[src/rtl/risc_sequencer.sv]
// Instruction-cycle sequencer: fetch handshake, execute stall, halt/resume,
// fetch-timeout fault and retired-instruction counter.
module risc_sequencer #(
   parameter int unsigned TIMEOUT = 16,
   parameter int unsigned CNT_W   = 16
) (
   input  logic             clk,
   input  logic             reset_n,
   input  logic             run_en,
   input  logic             imem_ack,
   input  logic             exec_stall,
   input  logic             halt_instr,
   input  logic             resume,
   input  logic             clear_fault,
   output logic [2:0]       Current_State,
   output logic             imem_req,
   output logic             halted,
   output logic             fault,
   output logic [CNT_W-1:0] instr_count
);

   localparam int unsigned WAIT_W = (TIMEOUT > 1) ? $clog2(TIMEOUT) : 1;

   typedef enum logic [2:0] {
      S_RESET     = 3'b000,
      S_FETCH     = 3'b001,
      S_READ_OPS  = 3'b010,
      S_EXECUTE   = 3'b011,
      S_WRITEBACK = 3'b100,
      S_HALT      = 3'b101,
      S_FAULT     = 3'b110
   } state_t;

   state_t              state;
   state_t              state_next;
   logic [WAIT_W-1:0]   wait_cnt;
   logic                timeout_c;

   assign timeout_c     = (wait_cnt == WAIT_W'(TIMEOUT - 1));
   assign Current_State = state;

   // State register; status outputs are registered from the next state so
   // they always match Current_State.
   always_ff @(posedge clk or negedge reset_n) begin
      if (!reset_n) begin
         state    <= S_RESET;
         imem_req <= 1'b0;
         halted   <= 1'b0;
         fault    <= 1'b0;
      end else begin
         state    <= state_next;
         imem_req <= (state_next == S_FETCH);
         halted   <= (state_next == S_HALT);
         fault    <= (state_next == S_FAULT);
      end
   end

   // Next-state decode
   always_comb begin
      state_next = S_RESET;
      case (state)
         S_RESET:     state_next = run_en ? S_FETCH : S_RESET;
         S_FETCH: begin
            if (imem_ack)       state_next = S_READ_OPS;
            else if (timeout_c) state_next = S_FAULT;
            else                state_next = S_FETCH;
         end
         S_READ_OPS:  state_next = S_EXECUTE;
         S_EXECUTE:   state_next = exec_stall ? S_EXECUTE : S_WRITEBACK;
         S_WRITEBACK: begin
            if (halt_instr)  state_next = S_HALT;
            else if (run_en) state_next = S_FETCH;
            else             state_next = S_RESET;
         end
         S_HALT:      state_next = resume ? S_FETCH : S_HALT;
         S_FAULT:     state_next = clear_fault ? S_RESET : S_FAULT;
         default:     state_next = S_RESET;
      endcase
   end

   // Fetch wait counter: counts cycles spent in FETCH, cleared on any exit
   always_ff @(posedge clk or negedge reset_n) begin
      if (!reset_n)
         wait_cnt <= '0;
      else if (state == S_FETCH && !imem_ack && !timeout_c)
         wait_cnt <= wait_cnt + WAIT_W'(1);
      else
         wait_cnt <= '0;
   end

   // Retired-instruction counter, bumps on the WRITEBACK exit edge
   always_ff @(posedge clk or negedge reset_n) begin
      if (!reset_n)
         instr_count <= '0;
      else if (state == S_WRITEBACK)
         instr_count <= instr_count + CNT_W'(1);
   end

endmodule
[config.mk]
export PLATFORM = asap7
export DESIGN_NAME = risc_sequencer
export DESIGN_NICKNAME = d
export VERILOG_FILES = /design/src/rtl/risc_sequencer.sv
export SDC_FILE = /design/constraint.sdc
export NUM_CORES = 1
export LEC_CHECK = 0
export ABC_AREA = 1
export BUFFER_PORTS_ARGS = -buffer_cell BUFx3_ASAP7_75t_R
export CORE_ASPECT_RATIO = 1.25
export CORE_MARGIN = 1
export CORE_UTILIZATION = 56
export CORNER = BC
export CTS_CLUSTER_SIZE = 28
export DETAILED_ROUTE_END_ITERATION = 16
export GPL_TIMING_DRIVEN = 1
export PLACE_DENSITY = 0.78
export SYNTH_ARGS = -nofsm -noshare
export SYNTH_HDL_FRONTEND = slang
export SYNTH_SLANG_ARGS = --single-unit
export TNS_END_PERCENT = 100
[constraint.sdc]
# times in ps, capacitances in fF
create_clock -name clk -period 270 [get_ports clk]
set_input_delay 13.5 -clock clk [delete_from_list [all_inputs] [get_ports clk]]
set_output_delay 13.5 -clock clk [all_outputs]
set_load 1 [all_outputs]
[asap7_excerpts/config.mk]
# Some lines of asap7/config.mk
# A value set with ?= is a default, which the design's own settings replace.
export DONT_USE_CELLS          = *x1p*_ASAP7* *xp*_ASAP7*
export DONT_USE_CELLS          += SDF* ICG*
export IO_PLACER_H             ?= M4
export IO_PLACER_V             ?= M5
export PLACE_DENSITY ?= 0.60
export MIN_ROUTING_LAYER       ?= M2
export MIN_CLK_ROUTING_LAYER   ?= M4
export MAX_ROUTING_LAYER       ?= M7
[asap7_excerpts/tech.lef]
# Some lines of asap7/lef/asap7_tech_1x_201209.lef
LAYER M1
  TYPE ROUTING ;
  DIRECTION VERTICAL ;
  PITCH 0.036 ;
  WIDTH 0.018 ;
END M1
LAYER M2
  TYPE ROUTING ;
  DIRECTION HORIZONTAL ;
  WIDTH 0.018 ;
  PITCH 0.045 0.036 ;
END M2
LAYER M3
  TYPE ROUTING ;
  DIRECTION VERTICAL ;
  PITCH 0.036 ;
  WIDTH 0.018 ;
END M3
LAYER M4
  TYPE ROUTING ;
  DIRECTION HORIZONTAL ;
  PITCH 0.048 ;
  WIDTH 0.024 ;
END M4
LAYER M5
  TYPE ROUTING ;
  DIRECTION VERTICAL ;
  PITCH 0.048 ;
  WIDTH 0.024 ;
END M5
LAYER M6
  TYPE ROUTING ;
  DIRECTION HORIZONTAL ;
  PITCH 0.064 ;
  WIDTH 0.032 ;
END M6
LAYER M7
  TYPE ROUTING ;
  DIRECTION VERTICAL ;
  PITCH 0.064 ;
  WIDTH 0.032 ;
  TYPE ROUTING ;
  DIRECTION VERTICAL ;
END M7
# Some lines of asap7/lef/asap7sc7p5t_28_R_1x_220121a.lef
SITE asap7sc7p5t
  CLASS CORE ;
  SIZE 0.054 BY 0.270 ;
END asap7sc7p5t
[asap7_excerpts/setRC.tcl]
# Some lines of asap7/setRC.tcl
# Resistance in kohm and capacitance in fF, per um of wire. Final timing uses extracted values instead.
set_layer_rc -layer M2 -resistance 4.62311E-02 -capacitance 1.84542E-01
set_layer_rc -layer M3 -resistance 3.63251E-02 -capacitance 1.53955E-01
set_layer_rc -layer M4 -resistance 2.03083E-02 -capacitance 1.89434E-01
set_layer_rc -layer M5 -resistance 1.93005E-02 -capacitance 1.71593E-01
set_layer_rc -layer M6 -resistance 1.18619E-02 -capacitance 1.76146E-01
set_layer_rc -layer M7 -resistance 1.25311E-02 -capacitance 1.47030E-01
set_wire_rc -signal -resistance 3.23151E-02 -capacitance 1.73323E-01
set_wire_rc -clock -resistance 5.13971E-02 -capacitance 1.44549E-01
[asap7_excerpts/cells.lib]
/* Excerpt of the cell library that the flow read, with its values unchanged. It holds, for a
   selection of cell families, the type with the most total area after synthesis (run 1). It also
   covers part of the worst setup path after synthesis (run 1). Some of that path's arcs have their
   delay table, in full. Further tables are examples, with their first few index points only. All
   files have the units and conditions of the first. Everything else is left out. */
/* asap7/lib/NLDM/asap7sc7p5t_INVBUF_RVT_FF_nldm_220122.lib.gz */
library (asap7sc7p5t_INVBUF_RVT_FF_nldm_211120) {
  delay_model : table_lookup;
  capacitive_load_unit (1,ff);
  leakage_power_unit : "1pW";
  time_unit : "1ps";
  voltage_unit : "1V";
  input_threshold_pct_fall : 50;
  input_threshold_pct_rise : 50;
  nom_temperature : 0;
  nom_voltage : 0.77;
  output_threshold_pct_fall : 50;
  output_threshold_pct_rise : 50;
  slew_lower_threshold_pct_fall : 10;
  slew_lower_threshold_pct_rise : 10;
  slew_upper_threshold_pct_fall : 90;
  slew_upper_threshold_pct_rise : 90;
  operating_conditions (PVT_0P77V_0C) {
    process : 1;
    temperature : 0;
    voltage : 0.77;
  }
  cell (INVx1_ASAP7_75t_R) {
    area : 0.04374;
    leakage_power () {
      value : 32.6162;
    }
    pin (Y) {
      direction : output;
      function : "!A";
    }
    pin (A) {
      direction : input;
      capacitance : 0.683716;
      rise_capacitance : 0.683678;
      fall_capacitance : 0.683716;
    }
  }
}
/* asap7/lib/NLDM/asap7sc7p5t_SIMPLE_RVT_FF_nldm_211120.lib.gz */
library (asap7sc7p5t_SIMPLE_RVT_FF_nldm_250407) {
  lu_table_template (delay_template_7x7) {
    variable_1 : input_net_transition;
    variable_2 : total_output_net_capacitance;
  }
  cell (NAND2x1_ASAP7_75t_R) {
    area : 0.08748;
    cell_leakage_power : 73.0228;
    leakage_power () {
      value : 73.0228;
    }
    pin (Y) {
      direction : output;
      function : "(!A) + (!B)";
    }
    pin (A) {
      direction : input;
      capacitance : 1.07898;
      rise_capacitance : 1.07898;
      fall_capacitance : 1.04531;
    }
    pin (B) {
      direction : input;
      capacitance : 1.08055;
      rise_capacitance : 1.07894;
      fall_capacitance : 1.08055;
    }
  }
  cell (NAND3x2_ASAP7_75t_R) {
    area : 0.2916;
    pin (Y) {
      direction : output;
      function : "(!A) + (!B) + (!C)";
      timing () {
        related_pin : "A";
        timing_sense : negative_unate;
        timing_type : combinational;
        cell_rise (delay_template_7x7) {
          index_1 ("5, 10, 20, 40, 80, 160, 320");
          index_2 ("1.44, 2.88, 5.76, 11.52, 23.04, 46.08, 92.16");
          values ( \
            "7.392, 9.57676, 13.6905, 21.5681, 37.0275, 67.7513, 129.097", \
            "8.98486, 11.1313, 15.2641, 23.216, 38.7518, 69.5128, 130.896", \
            "11.4915, 14.1875, 18.5609, 26.5269, 42.152, 73.013, 134.404", \
            "15.1197, 18.5901, 24.2868, 33.3329, 49.006, 79.9478, 141.451", \
            "20.6419, 25.1216, 32.5925, 44.3889, 62.7977, 93.9274, 155.492", \
            "29.4331, 35.2642, 44.9796, 60.3432, 84.5317, 121.562, 183.823", \
            "43.946, 51.5119, 64.055, 84.3568, 116.005, 164.605, 239.102" \
          );
        }
      }
    }
    pin (A) {
      direction : input;
      capacitance : 2.8911;
      rise_capacitance : 2.88096;
      fall_capacitance : 2.8911;
    }
    pin (B) {
      direction : input;
      capacitance : 2.82094;
      rise_capacitance : 2.82094;
      fall_capacitance : 2.73117;
    }
    pin (C) {
      direction : input;
      capacitance : 2.6173;
      rise_capacitance : 2.6173;
      fall_capacitance : 2.52003;
    }
  }
  cell (NOR2x1_ASAP7_75t_R) {
    area : 0.08748;
    cell_leakage_power : 45.8729;
    leakage_power () {
      value : 45.8729;
    }
    pin (Y) {
      direction : output;
      function : "(!A * !B)";
    }
    pin (A) {
      direction : input;
      capacitance : 1.08944;
      rise_capacitance : 1.05275;
      fall_capacitance : 1.08944;
    }
    pin (B) {
      direction : input;
      capacitance : 1.10419;
      rise_capacitance : 1.10419;
      fall_capacitance : 1.10223;
    }
  }
  cell (NOR3x1_ASAP7_75t_R) {
    area : 0.16038;
    pin (Y) {
      direction : output;
      function : "(!A * !B * !C)";
      timing () {
        related_pin : "A";
        timing_sense : negative_unate;
        timing_type : combinational;
        cell_fall (delay_template_7x7) {
          index_1 ("5, 10, 20, 40, 80, 160, 320");
          index_2 ("0.72, 1.44, 2.88, 5.76, 11.52, 23.04, 46.08");
          values ( \
            "6.64539, 8.54189, 12.102, 18.9359, 32.3683, 59.0519, 112.396", \
            "8.08031, 9.97993, 13.5747, 20.4699, 33.9674, 60.7125, 114.046", \
            "9.96783, 12.4951, 16.6124, 23.555, 37.1067, 63.9115, 117.284", \
            "12.5634, 15.8204, 21.1635, 29.624, 43.4832, 70.3211, 123.754", \
            "16.1523, 20.3551, 27.2455, 38.3558, 55.5617, 83.2563, 136.694", \
            "21.3003, 26.7882, 35.8164, 50.3136, 72.8311, 107.379, 162.692", \
            "28.6652, 35.8635, 47.7499, 66.5105, 96.0419, 141.553, 210.982" \
          );
        }
      }
    }
    pin (A) {
      direction : input;
      capacitance : 1.43523;
      rise_capacitance : 1.43523;
      fall_capacitance : 1.43052;
    }
    pin (B) {
      direction : input;
      capacitance : 1.39649;
      rise_capacitance : 1.34722;
      fall_capacitance : 1.39649;
    }
    pin (C) {
      direction : input;
      capacitance : 1.3572;
      rise_capacitance : 1.30257;
      fall_capacitance : 1.3572;
    }
  }
  cell (XOR2x2_ASAP7_75t_R) {
    area : 0.16038;
    cell_leakage_power : 157.72;
    leakage_power () {
      value : 157.72;
    }
    pin (Y) {
      direction : output;
      function : "(A * !B) + (!A * B)";
    }
    pin (A) {
      direction : input;
      capacitance : 0.995826;
      rise_capacitance : 0.918719;
      fall_capacitance : 0.995826;
    }
    pin (B) {
      direction : input;
      capacitance : 1.08174;
      rise_capacitance : 1.08174;
      fall_capacitance : 1.0752;
    }
  }
}
/* asap7/lib/NLDM/asap7sc7p5t_SEQ_RVT_FF_nldm_220123.lib */
library (asap7sc7p5t_SEQ_RVT_FF_nldm_220123) {
  lu_table_template (delay_template_7x7) {
    variable_1 : input_net_transition;
    variable_2 : total_output_net_capacitance;
  }
  power_lut_template (passive_power_template_7x1) {
    variable_1 : input_transition_time;
  }
  cell (DFFASRHQNx1_ASAP7_75t_R) {
    area : 0.37908;
    leakage_power () {
      value : 190.671;
    }
    pin (QN) {
      direction : output;
      function : "IQN";
      timing () {
        related_pin : "CLK";
        timing_sense : non_unate;
        timing_type : rising_edge;
        cell_fall (delay_template_7x7) {
          index_1 ("5, 10, 20, 40, 80, 160, 320");
          index_2 ("0.72, 1.44, 2.88, 5.76, 11.52, 23.04, 46.08");
          values ( \
            "36.5224, 40.4407, 46.7566, 56.3899, 71.9257, 99.6584, 153.253", \
            "38.0546, 41.9779, 48.2945, 57.9249, 73.4601, 101.169, 154.744", \
            "40.8568, 44.7739, 51.0991, 60.73, 76.2625, 103.966, 157.508", \
            "45.0069, 48.9207, 55.2367, 64.8754, 80.4174, 108.155, 161.747", \
            "50.5199, 54.4289, 60.7485, 70.3828, 85.9414, 113.695, 167.257", \
            "57.7569, 61.6462, 67.9493, 77.5765, 93.1119, 120.851, 174.49", \
            "66.8251, 70.6945, 76.9778, 86.5942, 102.135, 129.85, 183.41" \
          );
        }
      }
    }
    pin (CLK) {
      direction : input;
      capacitance : 0.503152;
      rise_capacitance : 0.503152;
      fall_capacitance : 0.502958;
      internal_power () {
        when : "(!D * !RESETN * !SETN * !QN)";
        rise_power (passive_power_template_7x1) {
          index_1 ("5, 10, 20");
          values ( \
            "0.3345, 0.32966, 0.324972" \
          );
        }
      }
    }
    pin (D) {
      direction : input;
      capacitance : 0.623429;
      rise_capacitance : 0.623429;
      fall_capacitance : 0.620511;
    }
    pin (RESETN) {
      direction : input;
      capacitance : 0.802909;
      rise_capacitance : 0.802909;
      fall_capacitance : 0.800303;
    }
    pin (SETN) {
      direction : input;
      capacitance : 1.16446;
      rise_capacitance : 1.16211;
      fall_capacitance : 1.16446;
    }
    ff (IQN,IQNN) {
      clear : "!SETN";
      clocked_on : "CLK";
      next_state : "!D";
      preset : "!RESETN";
    }
  }
}
# After elaboration in Yosys (flattened, before gate mapping)
# Index checks and enable logic that the tools add are counted.
dict set report totals {
  register_bits 26
  in_bits 8
  output_inout_bits 22
}
dict set report op_classes {
  addsub 2
  n_eq_ne 10
  n_mux 9
  reduce_logical 5
}
# cell n
set op_table {}
lappend op_table {{case mux 3 bit (7 select lines)} 1}
lappend op_table {{2-to-1 mux 3 bit} 6}
lappend op_table {{adder 16 x 1 -> 16 bit, second input constant} 1}
lappend op_table {{== test 3 bit, second input constant} 5}
lappend op_table {{== test 3 x 1 -> 1 bit, second input constant} 2}
lappend op_table {{== test 3 x 2 -> 1 bit, second input constant} 2}
lappend op_table {{adder 4 x 1 -> 4 bit, second input constant} 1}
lappend op_table {{== test 4 bit, second input constant} 1}
lappend op_table {{2-to-1 mux 4 bit} 1}
lappend op_table {{zero test 3 bit} 1}
lappend op_table {{logical AND 1 bit} 2}
lappend op_table {{zero test 1 bit} 2}
lappend op_table {{2-to-1 mux 1 bit} 1}

# Logic depth before layout (Yosys ltp)
# Gate-level depths: netlist (run 1).
dict set report depth {
  depth_word 5
  ltp_mapped 8
}

# Worst setup path before layout (run 1)
# No wires, ideal clock.
dict set report synth_timing {
  path_kind {reg2reg}
  start {register state[0], in the netlist Current_State[0]}
  end {register instr_count[12]}
  setup_ps 14.7
  arrival_ps 177.5
  required_ps 255.3
  path_slack_ps 77.8
  path_stages_with_launch 6
  path_buffers 0
  path_cell_list {DFFASRHQNx1 -> NAND3x2 -> NOR2x2 -> NAND3x2 -> NOR3x1 -> XOR2x2}
}
dict set report synth_between {
  elab_chain_cells 1
}
# item line_no
set synth_lines {}
lappend synth_lines {{start: declaration} 34} ;# state_t state;
lappend synth_lines {{start signal: assignment} 51} ;# state <= state_next;
lappend synth_lines {{== test 3 bit} 95} ;# else if (state == S_WRITEBACK)
lappend synth_lines {{end signal: assignment} 96} ;# instr_count <= instr_count + CNT_W'(1);
lappend synth_lines {{end: declaration} 19} ;# output logic [CNT_W-1:0] instr_count
# No other way between the ends.
# A chain may end at the register's enable or synchronous reset.

# Worst setup path after layout (run 1)
# Same ends and word-level chain as after synthesis.

# Cells and area after synthesis (run 1), for the excerpt's cell types
# cell_type n total_area_um2
set synth_cells_by_type {}
lappend synth_cells_by_type {DFFASRHQNx1 26 9.856}
lappend synth_cells_by_type {INVx1 35 1.531}
lappend synth_cells_by_type {XOR2x2 9 1.443}
lappend synth_cells_by_type {NOR2x1 15 1.312}
lappend synth_cells_by_type {NAND2x1 11 0.962}
lappend synth_cells_by_type {NAND3x2 2 0.583}
lappend synth_cells_by_type {NOR3x1 3 0.481}
lappend synth_cells_by_type {{other types (21)} 48 4.913}
lappend synth_cells_by_type {total 149 21.083}

# Worst setup path after synthesis (run 1), arc by arc
# No wires, ideal clock.
dict set report synth_launch {
  path_kind {reg2reg}
  launch_clock_arrival_ps 0.0
}
# cell_type arc edge_in_out input_slew_ps output_load_fF cell_delay_ps
set synth_arcs {}
lappend synth_arcs {DFFASRHQNx1 CLK->QN rise->fall 0.0 5.98 55.4}
lappend synth_arcs {NAND3x2 C->Y fall->rise 41.5 9.22 34.4}
lappend synth_arcs {NOR2x2 A->Y rise->fall 43.3 4.57 20.3}
lappend synth_arcs {NAND3x2 A->Y fall->rise 23.3 5.68 19.4}
lappend synth_arcs {NOR3x1 A->Y rise->fall 30.1 3.50 20.6}
lappend synth_arcs {XOR2x2 A->Y fall->rise 27.3 0.62 27.5}
dict set report synth_capture {
  arrival_ps 177.5
  required_ps 255.3
  path_slack_ps 77.8
}

==> reports/results.txt, run 1 <==
The core footprint is 36.81 um2. The timing-limited maximum frequency is 4889 MHz. Count of warnings emitted by yosys: 1.

The final hold slack is 2.193 ps, and the cell-internal power is 243.2 uW. The total count of max-transition violations in the final report was 0; the overall global routing resource usage was 0.06572. In this run the static leakage power is 13.09 nW. For the pin with the worst max-slew slack, the measured transition is 80.98 ps. Synthesized-area fraction occupied by ao, oa, aoi and oai cells: 0.08783. The number of vias per cell works out to 5.232. The dominant register cell in the synthesized netlist was DFFASRHQNx1_ASAP7_75t_R.

The highest fanout seen on the critical path was 6; the number of buffers created by CTS was 3. Area of combinational cells with multiple inputs: 9.287 um2. The run finished with clean final reports. The critical path in this run is classified as flip-flop to flip-flop. STA classifies the critical path endpoint as a flip-flop. Registers take 9.856 um2. The portion of total power attributed to combinational logic is 0.465.

The logs give 70.86 ps for the worst-case setup slack after placement and 1 for the maximum level of the CTS H-tree. The cell area reported after detailed placement is 26.17 um2. The tools report the post-CTS setup buffer count as 0. Counting every sink on the clock net gives 26.

The initial core utilization was 0.5727. Setup slack closes at 65.48 ps. The logs give 0 ps for the setup TNS and 0 for the number of failing setup endpoints in the final timing report. Compared with the post-synthesis result, the final layout area differs by 27.59%.

Routability-driven placement finished with a final weighted congestion of 0.5160. The worst-case IR drop observed on VDD is 0.006340 V. The combinational family with the most area after synthesis is simple AND/OR/NAND/NOR gates. The startpoint kind of the worst setup timing path was a flip-flop.

Summed over all layers, the global routing overflow is 0. The fraction of layout cells with a size suffix above 1 is 0.3521. The antenna diode count came out at 0. Subtracting the final worst setup slack from the clock period gives 204.5 ps. The number of DRC markers in iteration 0 is 5. The number of vias after detailed routing was 1376; the post-synthesis xor/xnor area fraction was 0.06846.

The die is 7.487 um wide. Pin placement for this block handled 30 I/O pins. Setup repair after global routing left no endpoint under its margin. The die covers 66.33 um2. Summing all non-filler instances in the final layout gives an area of 26.90 um2.

The clock power share came out at 0.135. The switching power of the nets is 173.2 uW. The logs give 0 for the antenna violation net count after detailed routing and 0.4675 for the proportion of synthesized chip area in sequential cells. The die boundary height was 8.859 um; the worst slew margin relative to its limit was 0.7469.

The tools report the largest net degree at the start of global routing as 27. The first detailed-routing pass took 3 iterations. After detailed routing, the total wire length is 335 um.

The run gives 0.401 as the fraction of power consumed by sequential logic. The logs give 21.08 um2 for the summed instance area of the synthesized netlist and 3.358 ps for the maximum clock skew at final layout. The number of distinct library cells after synthesis is 28.

Counting the fill cells in the layout gives 197. For the total DRC errors in the routed layout, the log shows 0. The first-pass GRT wire length is 570 um.

The area share of fa/ha/maj cells after synthesis was 0; the share of synthesized registers carrying an async set or reset was 1.000. The share of total power consumed by net switching is 0.4159, and the maximum count of clock buffers along a single path is 2. Data on the critical path is required at its endpoint by 294 ps.

Area fraction in and, or, nand and nor cells after synthesis: 0.2842. The tools report the number of global-route vias before repair as 1395. Clock tree root driver cell: BUFx2_ASAP7_75t_R.

In this run the core area contains 25 standard-cell rows. The number of flip-flops and latches in the synthesized netlist was 26; the clock insertion delay at the later pin of the skew report was 37 ps. The cell area power density is 15480 nW/um2, and the mean area per synthesized cell is 0.1415 um2. The clock slew at the register clock pins of the worst setup and hold paths works out to 30 ps. At the worst endpoint, the arrival time is 229 ps. The number of buffer cells added on primary ports was 29. The path class of the tightest hold or removal check is primary input to flip-flop. The number of maximum-capacitance violations came out at 0. Detailed placement ended at an HPWL of 274.9 um. After detailed routing, the average wire length per cell comes to 1.274 um. The final period utilization was 0.7575.

TritonCTS built the clock tree. The post-synthesis instance total was 149; the final hold violation count was 0. For this run, the post-layout net count is 223.
## final timing paths
check | slack (ps) | depth (start not counted) | from | end
max | 65 | 5 | Current_State[0] | instr_count[12]
max reg2reg | 65 | 5 | Current_State[0] | instr_count[12]
min | 2 | 4 | resume | halted
min in group asynchronous | 7 | 3 | reset_n | instr_count[4]
min reg2reg | 40 | 1 | instr_count[14] | instr_count[14]
max in group asynchronous | 244 | 3 | reset_n | fault
## power groups by stage
stage	Sequential [mW]	Combinational (mW)	Clock, mW
5_1_grt	0.169	0.204	0.0595
3_5_place_dp	0.170	0.191	0
4_1_cts	0.167	0.195	0.0577
3_3_place_gp	0.169	0.189	0
6_report	0.167	0.193	0.0561
2_1_floorplan	0.167	0.141	0
## layout by cell type, fill, tap and decap left out, drive strengths merged
master / Yosys / routed
NAND2: 11 / 11
AO22: 1 / 1
AOI21: 2 / 2
AND3: 7 / 7
INV: 40 / 40
OAI21: 4 / 4
NAND3: 5 / 5
NOR2: 17 / 17
XOR2: 9 / 9
OR3: 1 / 1
NOR3: 3 / 3
DFFASRHQN: 26 / 26
BUF: 0 / 39
OA21: 3 / 3
AND2: 9 / 9
AO21: 5 / 5
AOI22: 1 / 1
OA211: 1 / 1
AND4: 2 / 2
OR2: 1 / 1
TIEHI: 1 / 26
## cell families (layout without fill, tap and decap cells)
kind of cell              after synthesis  count (layout)
AOI/OAI and AO/OA                      17              17
xor gates and xnor gates                9               9
buffers and inverters                  40              79
DFF                                    26              26
other                                   1              26
and+or+nand+nor                        56              56
## routing by layer
| metal | wire [um] | track usage | part of all wire |
|---|---|---|---|
| M6 | 0 | 0 | 0 |
| M5 | 22 | 0.03497 | 0.066 |
| M2 | 114 | 0.1259 | 0.34 |
| M4 | 18 | 0.01280 | 0.054 |
| M3 | 179 | 0.1449 | 0.53 |
| M7 | 0 | 0 | 0 |
## cells in the mapped netlist (2+ instances only)
| cell | instances | area, um2 |
|---|---|---|
| AND2x2_ASAP7_75t_R | 8 | 0.6998 |
| AND3x1_ASAP7_75t_R | 6 | 0.5249 |
| AO21x1_ASAP7_75t_R | 5 | 0.4374 |
| AOI21x1_ASAP7_75t_R | 2 | 0.2333 |
| DFFASRHQNx1_ASAP7_75t_R | 26 | 9.856 |
| INVx1_ASAP7_75t_R | 35 | 1.531 |
| INVx2_ASAP7_75t_R | 3 | 0.1750 |
| NAND2x1_ASAP7_75t_R | 11 | 0.9623 |
| NAND3x1_ASAP7_75t_R | 3 | 0.4811 |
| NAND3x2_ASAP7_75t_R | 2 | 0.5832 |
| NOR2x1_ASAP7_75t_R | 15 | 1.312 |
| NOR2x2_ASAP7_75t_R | 2 | 0.2916 |
| NOR3x1_ASAP7_75t_R | 3 | 0.4811 |
| OA21x2_ASAP7_75t_R | 3 | 0.3062 |
| OAI21x1_ASAP7_75t_R | 4 | 0.4666 |
| XOR2x2_ASAP7_75t_R | 9 | 1.443 |
## state kept, by name, summed over array words and instances (netlist names)
register	cells
imem_req	1
fault	1
instr_count	16
halted	1
Current_State	3
wait_cnt	4
## per-stage QoR
stage,util,cells,total power [mW]
floorplan,-,174,0.3081
global placement,0.7109,253,0.3585
detailed placement,0.7109,253,0.3615
CTS,0.7307,263,0.4196
global route,0.7307,263,0.4320
finish,0.7307,263,0.4164
## critical path: stages, from the launching register on
cell and delay (ps):
DFFASRHQNx1_ASAP7_75t_R 64, NAND3x2_ASAP7_75t_R 36, NOR2x2_ASAP7_75t_R 21, NAND3x2_ASAP7_75t_R 20, NOR3x1_ASAP7_75t_R 22, XOR2x2_ASAP7_75t_R 28
## cell type report
cell class	instances	area share
inverters	40	0.07046
repair buffers	36	0.1133
tie cells	26	0.04228
flip-flops and latches	26	0.3664
clock buffers	3	0.008130
multi-input cells	82	0.3453
well taps	50	0.05420
## timing repair
item,4_1_cts,5_1_grt
resized for setup,0,0
hold buffers,7,0
endpoints found under the hold margin,29,0
Power figures use the tool's default switching activity.
==> run 2, diff against run 1 <==
Clock period 270 ps to 200 ps, I/O delays scaled along.
==> run 2 against run 1 <==
Against the previous run:
- hold slack worse by 0.069 ps
- wire length is 6.3% higher
- clock power up 82%
- first-iteration DRC count is 80% higher
- sequential power rose by 34%
- critical path depth up 1
- register-to-register slack lost 58 ps
- design area rose by 2.1%
- clock skew up 0.059 ps
- flip-flop and latch count is the same
==> reports/results.txt, run 2 (synthesis results as in run 1) <==
The die boundary height was 8.859 um; the switching power of the nets was 240.4 uW. The total DRC errors in the routed layout is 0. The maximum vdd ir drop was 0.01085 V.

TritonCTS built the clock tree. The share of total power consumed by net switching works out to 0.4028. For the worst setup path, the data arrival time is 218 ps.

The total overflow left after global routing is 0. The detailed router finished its first iteration with 9 violations. Prior to clock tree synthesis, the placed netlist has a worst setup slack of 12.86 ps.

Using the TritonRoute via totals, the vias-per-cell ratio works out to 5.268. The routed design uses 15 um of M4 wire. Dividing the detail-routed wire length by the instance count gives 1.323 um. The run gives 0 as the post-CTS setup buffer count. The initialized floorplan defines 25 standard-cell rows.

The filler cells instantiated in the layout total 186. The number of flip-flops in the largest register was 16. The analysis attributes to cell leakage a power of 13.63 nW. The clock tree root driver cell was BUFx2_ASAP7_75t_R.

In this run the power density over the cells is 21730 nW/um2. In the final timing run, aggregate negative setup slack is 0 ps. For the area of all sequential standard cells, the log shows 9.856 um2. The tree built by TritonCTS fans out to 26 sinks. The critical path endpoint category is a flip-flop. The final period utilization was 0.9642; the die outline area was 66.33 um2. At the end of routability-driven placement, the weighted congestion stood at 0.5029. The HPWL after detailed placement is 286.5 um. Between clock sinks in the finished design, the worst skew comes to 3.417 ps. The run gives 0 as the antenna violation net count after detailed routing. Post-CTS repair changed the size of 0 cells. The flow ran to the end, and the final reports show no timing, DRC or antenna violations. For the number of top-level pins, the log shows 30. Counting flops per register, the top entry is instr_count.

The total count of max-transition violations in the final report is 0, and the number of vias after detailed routing is 1417. The fraction of power consumed by sequential logic was 0.375; the critical path required time was 225 ps. The clock slew at the register clock pins of the worst setup and hold paths was 32 ps. The area of combinational cells with multiple inputs was 9.287 um2; the fraction of layout cells with a size suffix above 1 was 0.3699. At the pin with the least slew margin, the transition time is 83.42 ps. The final hold violation count came out at 0. Timing would allow up to 5186 MHz.

Wires add up to 356 um. The maximum count of clock buffers along a single path was 2. From synthesis to final layout, the design area changed by 30.29%.

For the number of maximum-capacitance violations, the log shows 0. The worst path meets setup with 7.169 ps of slack. The repair_antennas step left the layout with diodes totalling 0.

Internal power comes to 356.4 uW. Counting the buffers created by CTS gives 3. The overall global routing resource usage came out at 0.06910. The horizontal die dimension came out at 7.487 um. Counting I/O delays and the setup requirement, the final critical path takes 192.8 ps. In the final routing, the length of wire on M2 measures 120 um. The number of global-route vias before repair was 1415. The top cell types in the final layout, fill and taps aside, are INVx1_ASAP7_75t_R, BUFx3_ASAP7_75t_R, DFFASRHQNx1_ASAP7_75t_R, TIEHIx1_ASAP7_75t_R, NOR2x1_ASAP7_75t_R. The final cell utilization of the core came out at 0.7461.

Leaving out fill and tap cells, the most frequent cell in the layout is INVx1_ASAP7_75t_R. In this run the standard cell core region covers 36.81 um2. Entering global routing, the biggest net connects 27 pins. The worst setup path is launched from a flip-flop. The run gives 0.171 as the clock power share. The tools report the total power consumption of the routed design as 596.9 uW.

Clock latency on the worst-skew pair, taken at its later pin, is 37 ps. The tools report the portion of total power attributed to combinational logic as 0.454. The first global-routing pass estimated 592 um of wire. The critical path class is flip-flop to flip-flop. The run gives 1 as the maximum level of the CTS H-tree. The highest layer touched by signal routing is M5.

The net total in the final layout is 228, and the number of failing setup endpoints in the final timing report is 0. Setup repair after global routing left no endpoint under its margin. The path class of the tightest hold or removal check is primary input to asynchronous set/reset pin. Detailed routing placed a total of 202 um of wire on M3. For the worst slew margin relative to its limit, the log shows 0.7393.

In this run the worst path has a maximum fanout of 5. The tools report the initial core utilization as 0.5727. The number of detailed-route iterations in the first pass is 2.

The number of buffer cells added on primary ports was 29.
-- run 2: final timing paths --
| path | slack [ps] | startpoint | to | cells past startpoint |
|---|---|---|---|---|
| min in group clk | 6 | imem_ack | Current_State[0] | 4 |
| max | 7 | Current_State[0] | imem_req | 6 |
| max reg2reg | 7 | Current_State[0] | imem_req | 6 |
| max in group asynchronous | 178 | reset_n | Current_State[2] | 3 |
| min reg2reg | 41 | instr_count[14] | instr_count[14] | 1 |
| min | 2 | reset_n | instr_count[8] | 3 |
-- run 2: stage by stage --
stage,instances,hold slack (ps),instance area [um2]
floorplan,174,-6.904,22.18
global placement,255,16.29,26.35
detailed placement,255,16.73,26.35
CTS,269,2.243,27.47
global route,269,3.051,27.47
finish,269,2.124,27.47
-- run 2: per-layer routing --
metal,vias up,global-route usage
M1,557,-
M2,774,0.1288
M3,60,0.1586
M4,26,0.01280
M5,0,0.03306
M6,0,0
M7,-,0
-- run 2: worst max-delay path, cell delays in order (launching register included) --
cell and delay, ps:
DFFASRHQNx1_ASAP7_75t_R 64, NAND3x2_ASAP7_75t_R 27, BUFx3_ASAP7_75t_R 23, INVx4_ASAP7_75t_R 7
AO22x2_ASAP7_75t_R 21, OR3x2_ASAP7_75t_R 27, NOR2x1_ASAP7_75t_R 9
-- run 2: power by group through the flow --
stage	Combinational [mW]	Sequential, mW	Clock, mW
final	0.271	0.224	0.102
after global routing	0.283	0.227	0.108
after CTS	0.272	0.224	0.104
after detailed placement	0.265	0.229	0
after global placement	0.262	0.228	0
after floorplan	0.190	0.226	0
-- run 2: what timing repair did --
item	in CTS	in global routing
hold endpoints to repair	32	0
hold buffers	10	0
endpoints found under the setup margin	0	0
-- run 2: cell type report --
| type | count | area share |
|---|---|---|
| clock buffer | 4 | 0.01433 |
| inverter | 40 | 0.06900 |
| multi-input combinational | 82 | 0.3381 |
| sequential | 26 | 0.3588 |
| tap | 50 | 0.05308 |
| tie | 26 | 0.04140 |
| timing repair buffer | 41 | 0.1253 |
==> run 3, diff against run 2 <==
Settings changed: CORE_MARGIN 1 to unset, PLACE_DENSITY 0.78 to 0.81.
==> run 3 against run 2 <==
Against the previous run:
- critical path depth is the same
- hold slack lost 0.46 ps
- total power shrank 3.0%
- core utilization shrank 0.63 points
- via count grew 0.71%
- sequential share of layout area grew 0.31 points
- critical endpoint is now instr_count[12]
- non-clock buffer count shrank 1
- maximum frequency grew 0.92%
- final cell count shrank 0.74%
- highest routed layer unchanged
- wire length grew 0.84%
- largest cell class unchanged
==> reports/results.txt, run 3 (synthesis results as in run 1) <==
With fillers left out, the area of the finished cells amounts to 27.24 um2. Cell area reported after detailed placement: 26.35 um2. The run gives 3.106 ps as the maximum clock skew at final layout. The floorplan step set the die height to 8.859 um. Setup repair after global routing left no endpoint under its margin. Of all nets on the critical path, the largest fanout is 4. The logs give 1388 for the number of global-route vias before repair and 0 for the antenna violation net count after detailed routing. The die outline area was 66.33 um2. The final cell utilization of the core came out at 0.7398. Hold timing on the final database bottoms out at a slack of 1.660 ps. Time the worst path needs with I/O delays and setup: 191.1 ps. In the layout the commonest cells are INVx1_ASAP7_75t_R, BUFx3_ASAP7_75t_R, DFFASRHQNx1_ASAP7_75t_R, TIEHIx1_ASAP7_75t_R, NOR2x1_ASAP7_75t_R. Power spread over the standard cell area amounts to 21250 nW/um2. The min-delay analysis places its worst path in the category primary input to flip-flop.

Setup violations remaining at the end of the flow were counted as 0. The logs give 267 for the number of standard cells in the final layout excluding fillers and 0 ps for the setup TNS. The number of buffers created by CTS came out at 3.

The final layout contains 227 nets. The worst slew margin relative to its limit came out at 0.7285. The die is 7.487 um wide. In this run the clock root is driven by a BUFx2_ASAP7_75t_R. For the pin with the worst max-slew slack, the measured transition is 86.88 ps.

In this run the static leakage power is 13.46 nW. Critical path class: flip-flop to flip-flop. The slowest cell on the critical path was DFFASRHQNx1_ASAP7_75t_R.

The HPWL after detailed placement is 289.8 um. The total count of max-transition violations in the final report came out at 0. The final period utilization was 0.9553; the total DRC errors in the routed layout was 0. The tool flagged a number of max-cap violations equal to 0. The number of flip-flops in the largest register works out to 16. The number of detailed-route iterations in the first pass is 2.

Leaving out fill and tap cells, the most frequent cell in the layout is INVx1_ASAP7_75t_R. STA puts the critical path data arrival time at 215 ps. For this run, the top clock speed supported by timing is 5234 MHz. For this run, the slowest stage of the critical path takes 64 ps. The run gives 30 as the number of top-level pins. The run gives 36 ps as the clock insertion delay at the later pin of the skew report. For the post-placement cell count, the log shows 255.

After clock tree synthesis, the repair step resized 0 gates. The wire length after detailed routing is 359 um, and the number of vias per cell is 5.345. The number of filler cells placed in the layout is 201, and the number of buffer cells added on primary ports is 29. For the placer's final routability congestion estimate, the log shows 0.4967. The overall global routing resource usage was 0.06791. The routed length per placed instance works out to 1.345 um.

TritonCTS built the clock tree. The tools report the maximum level of the CTS H-tree as 1. The first global-routing pass estimated 590 um of wire.

The fraction of layout cells with a size suffix above 1 was 0.3641; the total congestion overflow was 0. The number of buffers and inverters on the critical path is 1. The cell that appears most often on the critical path is NAND3x2_ASAP7_75t_R. Clock-pin slew was measured on the worst setup and hold paths at 30 ps. The initial core utilization is 0.5727, and the maximum count of clock buffers along a single path is 2. The count of clock tree sinks was 26. The core region is 36.81 um2. The flow ran to the end, and the final reports show no timing, DRC or antenna violations. The signed area change from the synthesized netlist to the final layout was 29.18%. IR analysis of the VDD net gives a maximum drop of 0.01110 V. STA classifies the critical path endpoint as a flip-flop.

The number of antenna diodes in the final layout is 0. The register with the most flip-flops in the final layout is instr_count. Startpoint kind of the worst setup timing path: a flip-flop.

Broken down by cell family, the worst path's largest delay share belongs to simple AND/OR/NAND/NOR gates. The final hold violation count is 0. The critical path goes through INVx5 > NAND3x2 > NOR2x2 > NAND3x2 > NOR3x1 > XOR2x2. The routed layout has 1427 vias.

The floorplan has 25 rows. For the worst setup path, the data required time is 224 ps. The largest net degree at the start of global routing was 27.

The detailed router finished its first iteration with 9 violations.
run 3: changes by cell type in the layout (fill, tap and decap cells not counted):
cell               before  now
BUFx3_ASAP7_75t_R      31   32
BUFx8_ASAP7_75t_R       1    0
BUFx2_ASAP7_75t_R      13   11
run 3: layer usage:
metal	GRT usage	routed length (um)	up-vias
M4	0.01645	30	23
M2	0.1341	119	776
M5	0.02734	17	0
M1	-	-	554
M3	0.1505	192	74
M6	0	0	0
M7	0	0	-
run 3: what timing repair did:
action,CTS,global route
setup buffers,0,1
hold buffers,8,0
endpoints found under the hold margin,30,0
setup endpoints to repair,0,1
run 3: worst min-delay path, cell delays in order:
cell and delay, ps:
BUFx3_ASAP7_75t_R 11, AOI22x1_ASAP7_75t_R 8, NAND2x1_ASAP7_75t_R 9, AO21x1_ASAP7_75t_R 14
run 3: final cells by class:
class / instances / area, um2 / area share
multi-input cells: 82 / 9.287 / 0.3410
repair buffers: 40 / 3.383 / 0.1242
inverters: 40 / 1.895 / 0.06959
well taps: 50 / 1.458 / 0.05353
tie cells: 26 / 1.137 / 0.04176
flip-flops and latches: 26 / 9.856 / 0.3619
clock buffers: 3 / 0.2187 / 0.008030
run 3: final timing paths:
check,from,to,slack [ps],cells past startpoint
min in group asynchronous,reset_n,instr_count[5],2,3
worst min register to register,instr_count[14],instr_count[14],40,1
worst max register to register,Current_State[2],instr_count[12],9,6
worst max-delay path,Current_State[2],instr_count[12],9,6
worst min-delay path,exec_stall,Current_State[0],2,4
max in group asynchronous,reset_n,instr_count[0],175,3
run 3: power breakdown:
| group | total (mW) | switching (mW) | leakage [nW] | internal (mW) |
|---|---|---|---|---|
| Clock | 0.0761 | 0.0554 | 0.130 | 0.0207 |
| Combinational | 0.280 | 0.144 | 10.6 | 0.136 |
| Sequential | 0.223 | 0.0412 | 2.69 | 0.182 |
run 3: metrics by stage:
| stage | power, mW | worst slack (ps) |
|---|---|---|
| after global placement | 0.4894 | 15.14 |
| after detailed placement | 0.4966 | 10.44 |
| after CTS | 0.5752 | 5.799 |
| after global routing | 0.6001 | 3.034 |
| final | 0.5789 | 8.935 |
| after floorplan | 0.4159 | 7.848 |
